$ cat config.mk
export PLATFORM = ihp-sg13g2
export DESIGN_NAME = spi_master_arbiter
export DESIGN_NICKNAME = d
export VERILOG_FILES = /design/src/rtl/spi_pkg.sv /design/src/rtl/rr_pick.sv /design/src/rtl/spi_master_arbiter.sv
export SDC_FILE = /design/constraint.sdc
export NUM_CORES = 1
export LEC_CHECK = 0
export BUFFER_PORTS_ARGS = -buffer_cell sg13g2_buf_4
export CAP_MARGIN = 0
export CORE_MARGIN = 20
export CORE_UTILIZATION = 47
export DETAILED_ROUTE_END_ITERATION = 8
export PLACE_DENSITY = 0.77
export SYNTH_ARGS = -nofsm -noshare
export SYNTH_HDL_FRONTEND = slang
export SYNTH_SLANG_ARGS = --single-unit
export TNS_END_PERCENT = 10
$ cat constraint.sdc
create_clock -name clk -period 0.9 [get_ports clk]
set_input_delay 0.18 -clock clk [delete_from_list [all_inputs] [get_ports clk]]
set_output_delay 0.18 -clock clk [all_outputs]
set_load 0.005 [all_outputs]
$ cat src/rtl/spi_pkg.sv
// Shared definitions for the SPI master arbiter: byte width, state encoding
// and the timeout used when the driver never drops ready.
package spi_pkg;

  localparam int SPI_BYTE = 8;
  localparam int BUSY_TMO = 4;

  typedef enum logic [2:0] {
    S_IDLE,
    S_LOAD,
    S_START,
    S_WAIT_BUSY,
    S_WAIT_DONE,
    S_GAP
  } state_t;

endpackage

$ cat src/rtl/rr_pick.sv
// Round-robin selector: first set bit of req strictly after last_grant,
// wrapping modulo N. Purely combinational so any arbiter can reuse it.
module rr_pick #(
  parameter int N = 2,
  localparam int IW = $clog2(N)
) (
  input  logic [N-1:0]  req,
  input  logic [IW-1:0] last_grant,
  output logic          found,
  output logic [IW-1:0] idx
);

  logic [IW-1:0] cand;

  // Walk from the farthest candidate back to the nearest so the nearest wins.
  always_comb begin
    found = 1'b0;
    idx   = '0;
    cand  = '0;
    for (int k = N; k >= 1; k--) begin
      cand = IW'((int'(last_grant) + k) % N);
      if (req[cand]) begin
        found = 1'b1;
        idx   = cand;
      end
    end
  end

endmodule

$ cat src/rtl/spi_master_arbiter.sv
// Shares one SPI master driver between N_REQ byte-stream requesters, holding
// the grant for a whole burst and returning each MISO byte to its owner.
module spi_master_arbiter
  import spi_pkg::*;
#(
  parameter int N_REQ = 2,
  parameter int GAP   = 2
) (
  input  logic                        clk,
  input  logic                        rst,
  input  logic [N_REQ-1:0]            req,
  input  logic [SPI_BYTE*N_REQ-1:0]   req_data,
  input  logic [N_REQ-1:0]            req_last,
  output logic [N_REQ-1:0]            ack,
  output logic [N_REQ-1:0]            rsp_valid,
  output logic [SPI_BYTE-1:0]         rsp_data,
  output logic [$clog2(N_REQ)-1:0]    grant_id,
  output logic                        busy,
  output logic                        drv_start,
  output logic [SPI_BYTE-1:0]         drv_data,
  input  logic                        drv_ready,
  input  logic [SPI_BYTE-1:0]         drv_out
);

  localparam int IW = $clog2(N_REQ);

  state_t        state, state_nxt;
  logic [IW-1:0] last_grant;
  logic          last_q;
  logic          rsp_pend;
  logic [7:0]    cnt, cnt_nxt;
  logic          pick_found;
  logic [IW-1:0] pick_idx;
  logic          take, ld_byte, cap, fin;

  rr_pick #(.N(N_REQ)) u_pick (
    .req        (req),
    .last_grant (last_grant),
    .found      (pick_found),
    .idx        (pick_idx)
  );

  always_ff @(posedge clk or negedge rst) begin
    if (!rst) begin
      state      <= S_IDLE;
      cnt        <= '0;
      grant_id   <= '0;
      last_grant <= IW'(N_REQ - 1);
      last_q     <= 1'b0;
      rsp_pend   <= 1'b0;
      rsp_data   <= '0;
      drv_data   <= '0;
    end else begin
      state    <= state_nxt;
      cnt      <= cnt_nxt;
      rsp_pend <= cap;
      if (take) grant_id <= pick_idx;
      if (ld_byte) begin
        drv_data <= req_data[SPI_BYTE*int'(grant_id) +: SPI_BYTE];
        last_q   <= req_last[grant_id];
      end
      if (cap) rsp_data <= drv_out;
      if (fin && last_q) last_grant <= grant_id;
    end
  end

  // cnt doubles as the ready-drop timeout and the inter-byte gap timer.
  always_comb begin
    state_nxt = state;
    cnt_nxt   = cnt;
    ack       = '0;
    drv_start = 1'b0;
    take      = 1'b0;
    ld_byte   = 1'b0;
    cap       = 1'b0;
    fin       = 1'b0;
    case (state)
      S_IDLE: begin
        if (pick_found) begin
          take      = 1'b1;
          state_nxt = S_LOAD;
        end
      end
      S_LOAD: begin
        if (req[grant_id] && drv_ready) begin
          ack[grant_id] = 1'b1;
          ld_byte       = 1'b1;
          state_nxt     = S_START;
        end
      end
      S_START: begin
        drv_start = 1'b1;
        cnt_nxt   = 8'(BUSY_TMO);
        state_nxt = S_WAIT_BUSY;
      end
      S_WAIT_BUSY: begin
        if (!drv_ready || cnt == 8'd1) state_nxt = S_WAIT_DONE;
        else cnt_nxt = cnt - 8'd1;
      end
      S_WAIT_DONE: begin
        // rsp_valid occupies one extra cycle here before the gap starts.
        if (rsp_pend) begin
          fin = 1'b1;
          if (GAP > 0) begin
            cnt_nxt   = 8'(GAP);
            state_nxt = S_GAP;
          end else begin
            state_nxt = last_q ? S_IDLE : S_LOAD;
          end
        end else if (drv_ready) begin
          cap = 1'b1;
        end
      end
      S_GAP: begin
        if (cnt == 8'd1) state_nxt = last_q ? S_IDLE : S_LOAD;
        else cnt_nxt = cnt - 8'd1;
      end
      default: state_nxt = S_IDLE;
    endcase
  end

  always_comb begin
    rsp_valid = '0;
    if (rsp_pend) rsp_valid[grant_id] = 1'b1;
  end

  assign busy = (state != S_IDLE);

endmodule

$ cat ihp-sg13g2_excerpts/config.mk
# Some lines of ihp-sg13g2/config.mk
# A value set with ?= is a default, which the design's own settings replace.
export DONT_USE_CELLS += \
sg13g2_lgcp_1 \
sg13g2_sighold \
sg13g2_slgcp_1 \
sg13g2_dfrbp_2
export IO_PLACER_V ?= Metal2
export IO_PLACER_H ?= Metal3
export MIN_ROUTING_LAYER    ?= Metal2
export MAX_ROUTING_LAYER    ?= Metal5
$ cat ihp-sg13g2_excerpts/tech.lef
# Some lines of ihp-sg13g2/lef/sg13g2_tech.lef
LAYER Metal1
  TYPE ROUTING ;
  DIRECTION HORIZONTAL ;
  PITCH 0.42 ;
  WIDTH 0.16 ;
END Metal1
LAYER Metal2
  TYPE ROUTING ;
  DIRECTION VERTICAL ;
  PITCH 0.48 ;
  WIDTH 0.20 ;
END Metal2
LAYER Metal3
  TYPE ROUTING ;
  DIRECTION HORIZONTAL ;
  PITCH 0.42 ;
  WIDTH 0.20 ;
END Metal3
LAYER Metal4
  TYPE ROUTING ;
  DIRECTION VERTICAL ;
  PITCH 0.48 ;
  WIDTH 0.20 ;
END Metal4
LAYER Metal5
  TYPE ROUTING ;
  DIRECTION HORIZONTAL ;
  PITCH 0.42 ;
  WIDTH 0.20 ;
END Metal5
# Some lines of ihp-sg13g2/lef/sg13g2_stdcell.lef
SITE CoreSite
  CLASS CORE ;
  SIZE 0.48 BY 3.78 ;
END CoreSite
$ cat ihp-sg13g2_excerpts/setRC.tcl
# Some lines of ihp-sg13g2/setRC.tcl
# kohm/um and pF/um, for estimates until the routed wires are extracted.
set_layer_rc -layer Metal2 -resistance 2.53519E-03 -capacitance 1.69121E-04
set_layer_rc -layer Metal3 -resistance 1.54329E-03 -capacitance 1.82832E-04
set_layer_rc -layer Metal4 -resistance 6.31424E-04 -capacitance 1.66454E-04
set_layer_rc -layer Metal5 -resistance 6.84051E-04 -capacitance 8.57431E-05
set_wire_rc -signal -resistance 2.07259E-03 -capacitance 1.73072E-04
set_wire_rc -clock -resistance 2.48603E-03 -capacitance 1.44812E-04
$ cat ihp-sg13g2_excerpts/cells.lib
/* An excerpt, not the whole library; the values are those that the flow read. Cells: for some kinds
   of gate, the type with the most instances after synthesis. It also covers part of the worst setup
   path after synthesis. Some of that path's arcs have their delay table, in full. Further tables
   are examples, with their first few index points only. Other cells, attributes and tables are
   omitted. */
/* ihp-sg13g2/lib/sg13g2_stdcell_typ_1p20V_25C.lib */
library (sg13g2_stdcell_typ_1p20V_25C) {
  delay_model : table_lookup;
  capacitive_load_unit (1,pf);
  leakage_power_unit : "1pW";
  time_unit : "1ns";
  voltage_unit : "1V";
  nom_temperature : 25;
  nom_voltage : 1.2;
  operating_conditions (sg13g2_stdcell_typ_1p20V_25C) {
    process : 1;
    temperature : 25;
    voltage : 1.2;
  }
  power_lut_template (POWER_7x7ds1) {
    variable_1 : input_transition_time;
    variable_2 : total_output_net_capacitance;
  }
  lu_table_template (TIMING_DELAY_7x7ds1) {
    variable_1 : input_net_transition;
    variable_2 : total_output_net_capacitance;
  }
  power_lut_template (passive_POWER_7x1ds1) {
    variable_1 : input_transition_time;
  }
  cell (sg13g2_buf_8) {
    area : 23.5872;
    pin (X) {
      direction : "output";
      function : "A";
      max_capacitance : 2.4;
      timing () {
        related_pin : "A";
        timing_sense : positive_unate;
        timing_type : combinational;
        cell_rise (TIMING_DELAY_7x7ds1) {
          index_1 ("0.0186, 0.0966, 0.174, 0.3294, 0.6408, 1.263, 2.5074");
          index_2 ("0.001, 0.1872, 0.312, 0.5184, 0.864, 1.44, 2.4");
          values ( \
            "0.0558704, 0.128711, 0.172578, 0.244419, 0.365035, 0.565099, 0.898737", \
            "0.0936785, 0.167695, 0.211413, 0.283443, 0.403843, 0.604508, 0.938082", \
            "0.118276, 0.194256, 0.23788, 0.309986, 0.430223, 0.630608, 0.964049", \
            "0.153844, 0.234287, 0.277558, 0.348997, 0.468887, 0.668695, 1.00243", \
            "0.202884, 0.292883, 0.335451, 0.406911, 0.526009, 0.725633, 1.05896", \
            "0.269509, 0.377137, 0.419155, 0.489546, 0.608051, 0.806617, 1.13888", \
            "0.359444, 0.487487, 0.536873, 0.606497, 0.725066, 0.923544, 1.25452" \
          );
        }
      }
    }
    pin (A) {
      direction : "input";
      capacitance : 0.00856578;
    }
  }
  cell (sg13g2_dfrbpq_1) {
    area : 48.9888;
    cell_leakage_power : 510.516;
    pin (Q) {
      direction : "output";
      function : "IQ";
      max_capacitance : 0.3;
    }
    pin (CLK) {
      direction : "input";
      capacitance : 0.00276968;
      internal_power () {
        rise_power (passive_POWER_7x1ds1) {
          index_1 ("0.0186, 0.0966, 0.174");
          values ( \
            "0.0110468, 0.0106605, 0.0106869" \
          );
        }
      }
    }
    pin (D) {
      direction : "input";
      capacitance : 0.00141962;
    }
    pin (RESET_B) {
      direction : "input";
      capacitance : 0.00508666;
    }
    ff (IQ,IQN) {
      clear : "RESET_B'";
      clocked_on : "CLK";
      next_state : "D";
    }
  }
  cell (sg13g2_inv_1) {
    area : 5.4432;
    cell_leakage_power : 63.0032;
    pin (Y) {
      direction : "output";
      function : "!(A)";
      max_capacitance : 0.3;
    }
    pin (A) {
      direction : "input";
      capacitance : 0.00286745;
    }
  }
  cell (sg13g2_mux2_1) {
    area : 18.144;
    cell_leakage_power : 246.339;
    pin (X) {
      direction : "output";
      function : "(!S*A0)+(S*A1)";
      max_capacitance : 0.3;
      internal_power () {
        related_pin : "S";
        rise_power (POWER_7x7ds1) {
          index_1 ("0.0186, 0.0966, 0.174");
          index_2 ("0.001, 0.0234");
          values ( \
            "0.00907677, 0.00945737", \
            "0.00898543, 0.00934673", \
            "0.00895423, 0.00924473" \
          );
        }
      }
    }
    pin (A0) {
      direction : "input";
      capacitance : 0.00278055;
    }
    pin (A1) {
      direction : "input";
      capacitance : 0.00288461;
    }
    pin (S) {
      direction : "input";
      capacitance : 0.00505031;
    }
  }
  cell (sg13g2_nand3_1) {
    area : 9.072;
    pin (Y) {
      direction : "output";
      function : "!(A*B*C)";
      max_capacitance : 0.3;
      timing () {
        related_pin : "B";
        timing_sense : negative_unate;
        timing_type : combinational;
        cell_fall (TIMING_DELAY_7x7ds1) {
          index_1 ("0.0186, 0.0966, 0.174, 0.3294, 0.6408, 1.263, 2.5074");
          index_2 ("0.001, 0.0234, 0.039, 0.0648, 0.108, 0.18, 0.3");
          values ( \
            "0.0533148, 0.188643, 0.281644, 0.435409, 0.692412, 1.12095, 1.83511", \
            "0.0793009, 0.223065, 0.316535, 0.470481, 0.727995, 1.15692, 1.87092", \
            "0.0964369, 0.254611, 0.349713, 0.504202, 0.761771, 1.19054, 1.9057", \
            "0.119542, 0.308527, 0.411013, 0.569884, 0.82877, 1.25777, 1.97299", \
            "0.151558, 0.395689, 0.514605, 0.689952, 0.960926, 1.39386, 2.10871", \
            "0.19783, 0.52577, 0.675432, 0.886294, 1.19177, 1.65365, 2.38264", \
            "0.268195, 0.709684, 0.911292, 1.18024, 1.55747, 2.09096, 2.88425" \
          );
        }
      }
    }
    pin (A) {
      direction : "input";
      capacitance : 0.00287977;
    }
    pin (B) {
      direction : "input";
      capacitance : 0.00300949;
    }
    pin (C) {
      direction : "input";
      capacitance : 0.00297917;
    }
  }
}
Use of the excerpt's cells after synthesis
{"cell_type": "dfrbpq_1", "n": 31, "area_um2": 1518.7}
{"cell_type": "mux2_1", "n": 27, "area_um2": 489.9}
{"cell_type": "inv_1", "n": 13, "area_um2": 70.8}
{"cell_type": "nand3_1", "n": 3, "area_um2": 27.2}
{"cell_type": "buf_8", "n": 2, "area_um2": 47.2}
{"cell_type": "other types (22)", "n": 78, "area_um2": 796.3}
{"cell_type": "total", "n": 154, "area_um2": 2950.0}

Slew, load and delay along the worst setup path after synthesis
No wires, ideal clock.
{"block": "synth_launch", "kind": "register to output", "launch_clk_at_ns": 0.0000}
{"cell_type": "dfrbpq_1", "pins": "CLK -> Q", "edge_in_out": "rise -> fall", "in_slew_ns": 0.0000, "output_load_pF": 0.0134, "cell_delay_ns": 0.1757, "t_out_ns": 0.1757}
{"cell_type": "buf_8", "pins": "A -> X", "edge_in_out": "fall -> fall", "in_slew_ns": 0.0501, "output_load_pF": 0.0323, "cell_delay_ns": 0.0891, "t_out_ns": 0.2648}
{"cell_type": "mux2_1", "pins": "S -> X", "edge_in_out": "fall -> rise", "in_slew_ns": 0.0286, "output_load_pF": 0.0031, "cell_delay_ns": 0.1264, "t_out_ns": 0.3912}
{"cell_type": "nand3_1", "pins": "B -> Y", "edge_in_out": "rise -> fall", "in_slew_ns": 0.0315, "output_load_pF": 0.0111, "cell_delay_ns": 0.1194, "t_out_ns": 0.5106}
{"cell_type": "nor2_2", "pins": "B -> Y", "edge_in_out": "fall -> rise", "in_slew_ns": 0.1151, "output_load_pF": 0.0138, "cell_delay_ns": 0.1032, "t_out_ns": 0.6138}
{"cell_type": "buf_8", "pins": "A -> X", "edge_in_out": "rise -> rise", "in_slew_ns": 0.0886, "output_load_pF": 0.0461, "cell_delay_ns": 0.1077, "t_out_ns": 0.7215}
{"cell_type": "and2_1", "pins": "B -> X", "edge_in_out": "rise -> rise", "in_slew_ns": 0.0389, "output_load_pF": 0.0050, "cell_delay_ns": 0.0913, "t_out_ns": 0.8128}
{"block": "synth_capture", "arrival_time_ns": 0.8128, "t_required_ns": 0.7200, "slack_ns": -0.0928}

==> results.yml <==
status:
  status: "finished, violations left"
  violations: "negative setup slack"
synth:
  synth_seq_cells: 31
  postSynthNetCount: 185
  syn_area_mm2: 0.00295
  ys_types: 27
  yosysWarnings: 1
  postSynthCellCount: 154
  avgSynthCellArea_um2: 19.2
  yosysSeqAreaShare_pct: 51.5
finish:
  nNetsFinal: 293
  n_fill_cell: 256
  layout_commonest_cell: "buf_4"
  seq_area_mm2: 0.00153
  diodes: 0
  multi_input_area_mm2: 0.00127
  drive_gt1_share_pct: 37.1
  stdcell_area_mm2: 0.00432
  syn2layout_area_growth_pct: 46.4
  final_cell_mix: "buf_4 (64), buf_1 (39), mux2_1 (27), dfrbpq_1 (27), inv_1 (14)"
global_routing:
  grt_use_total_pct: 6.34
  grt_pass1_vias: 1568
  globalRouteOverflowTotal: 0
  grt_max_degree: 9
  grt_pass1_wl_um: 9840
  antenna_found_initial: 0
power:
  p_per_area_mw_per_mm2: 1530
  ir_drop_mv: 17.3
  p_leak_uw: 0.140
  fin_total_pwr_uw: 6590
sta:
  drv_fanout: 0
  setup_viol: 33
  finalHoldViolCount: 0
  fin_skew_ns: 0.00736
  finalSetupTns_ns: -3.85
  finalMaxSlewViolations: 0
  worstMarginPinSlew_ns: 0.218
  slew-limit-headroom_pct: 91.3
  max_freq_ghz: 0.880
  rsz0062_at_grt: "yes"
  fin_crit_ns: 1.14
  fin_ws_ns: -0.237
  post-route-period-util_pct: 126
setup_path:
  crit_path_start: "state[0]$_DFFE_PN0P_"
  startpoint_type: "flop"
  critPathMaxStageDelay_ns: 0.20
  slowest_stage: "dfrbpq_2"
  r2r_end: "last_q$_DFFE_PN0P_"
  end_kind: "output port"
  r2r_slack_ns: -0.17
  required_ns: 0.72
  reg2regPathDepth: 7
  cp_max_fo: 5
  timing.rr.start: "state[0]$_DFFE_PN0P_"
  critical_path_arrival_ns: 0.96
  crit_chain: "nor2b_2, nand3_1, buf_2, nor3_2, buf_4"
  critPathKind: "flop to output port"
  endpoint: "ack[0]"
floorplan:
  ios: 54
  die_area_mm2: 0.0142
  num_rows: 20
  start_util_pct: 49.6
  die_h_um: 119
  nWellTaps: 0
  fp.coreArea_mm2: 0.00595
  die_x_um: 119
clock_network:
  cts_tree: "done"
  htreeDepth: 3
  clkTransAtPathRegs_ns: 0.04
  cts_buffer_depth: 2
  clk_latency_ns: 0.22
  clock_sinks: 31
  cts-root-buf: "buf_4"
  numCtsBuffers: 9
  cts_hold_buf: 0
routing:
  wl_per_cell_um: 24.4
  vias: 1519
  drtAntennaViolNets: 0
  drtIter0Drc: 96
  remaining_drc_errors: 0
  firstDrtPassIters: 4
  via_per_inst: 5.69
  wirelength_um: 6530
placement:
  place_congestion: 0.567
  place_area_mm2: 0.00394
  dpl.hpwl_um: 4910
  dp_slack_ns: -0.114
  io_buffers: 53
worst_hold_path:
  hp-class: "input port to flop"
flow_run:
  maxCapViolCount: 0
per-stage QoR:
| step | hold WS, ns | util (%) | std cells |
|---|---|---|---|
| 2_1_floorplan | 0.263 | - | 154 |
| 3_3_place_gp | 0.279 | 66.1 | 238 |
| 3_5_place_dp | 0.288 | 66.1 | 238 |
| 4_1_cts | 0.145 | 71.2 | 260 |
| 5_1_grt | 0.130 | 72.6 | 267 |
| 6_report | 0.150 | 72.6 | 267 |
logic make-up (layout without fill, tap and decap cells):
group           count (synthesis)  in the layout  synth area share, %
simple gates                   40             40                 13.3
compound gates                 34             34                 12.4
flops                          31             31                 51.5
mux                            27             27                 16.6
buf+inv                        22            135                 6.27
metal layers:
metal	vias to the layer above	track usage [%]	wire, um
Metal1	790	-	-
Metal2	696	16.7	3740
Metal3	33	9.55	2630
Metal4	0	0	151
Metal5	-	0	0
flip-flops by register name, indices dropped and copies added, names as in the netlist:
signal,flops
cnt,8
drv_data,8
grant_id,1
last_grant,1
last_q,1
rsp_data,8
rsp_pend,1
state,3
worst min path at each step:
stage / endpoint / startpoint / slack [ns] / cells after the start
after floorplan: last_grant$_DFFE_PN1P_ / last_grant$_DFFE_PN1P_ / 0.26 / 2
after global placement: last_grant$_DFFE_PN1P_ / last_grant$_DFFE_PN1P_ / 0.28 / 2
after detailed placement: last_grant$_DFFE_PN1P_ / last_grant$_DFFE_PN1P_ / 0.29 / 2
after CTS: rsp_data[4]$_DFFE_PN0P_ / drv_out[4] / 0.14 / 2
after global routing: rsp_data[4]$_DFFE_PN0P_ / drv_out[4] / 0.13 / 2
final: rsp_data[4]$_DFFE_PN0P_ / drv_out[4] / 0.15 / 2
worst max-delay path, delay by kind of cell (launching register included):
kind,cells,cell delay [ns]
simple gates,3,0.32
buf+inv,2,0.23
flops,1,0.20
cell usage after synthesis:
master    count  share of area (%)
dfrbpq_1     31                 51
mux2_1       27                 17
inv_1        13                2.4
o21ai_1      11                3.4
a21oi_1       8                2.5
nand2_1       6                1.5
nand2b_1      6                1.8
a22oi_1       5                1.8
buf_2         5                1.5
nor2_1        5                1.2
a21o_1        4                1.7
nor3_1        4                1.2
a21oi_2       3                1.5
a221oi_1      3                1.5
and2_1        3               0.92
nand3_1       3               0.92
buf_8         2                1.6
nand3b_1      2               0.86
nand4_1       2               0.74
nor2_2        2               0.74
nor2b_1       2               0.62
nor4_2        2                1.5
and4_1        1               0.49
buf_1         1               0.25
buf_4         1               0.49
nor2b_2       1               0.43
or2_1         1               0.31
final cells by class:
cell class | count | share of cell area [%]
clock inverters | 1 | 0.126
inverters | 13 | 1.64
multi-input cells | 101 | 29.4
repair buffers | 106 | 29.5
clock buffers | 15 | 4.03
flip-flops and latches | 31 | 35.3
what timing repair did:
action / CTS / global route
resized for setup: 18 / 8
setup buffers: 6 / 7
pin swaps: 11 / 9
setup endpoints to repair: 35 / 37
endpoints found under the hold margin: 0 / 0
report_power, final:
part / total (uW) / internal, uW / switching [uW]
registers: 3020 / 2750 / 271
logic: 2780 / 1650 / 1130
clock network: 793 / 443 / 350
total: 6590 / 4840 / 1750
No activity file was read; power rests on OpenSTA's default activity.
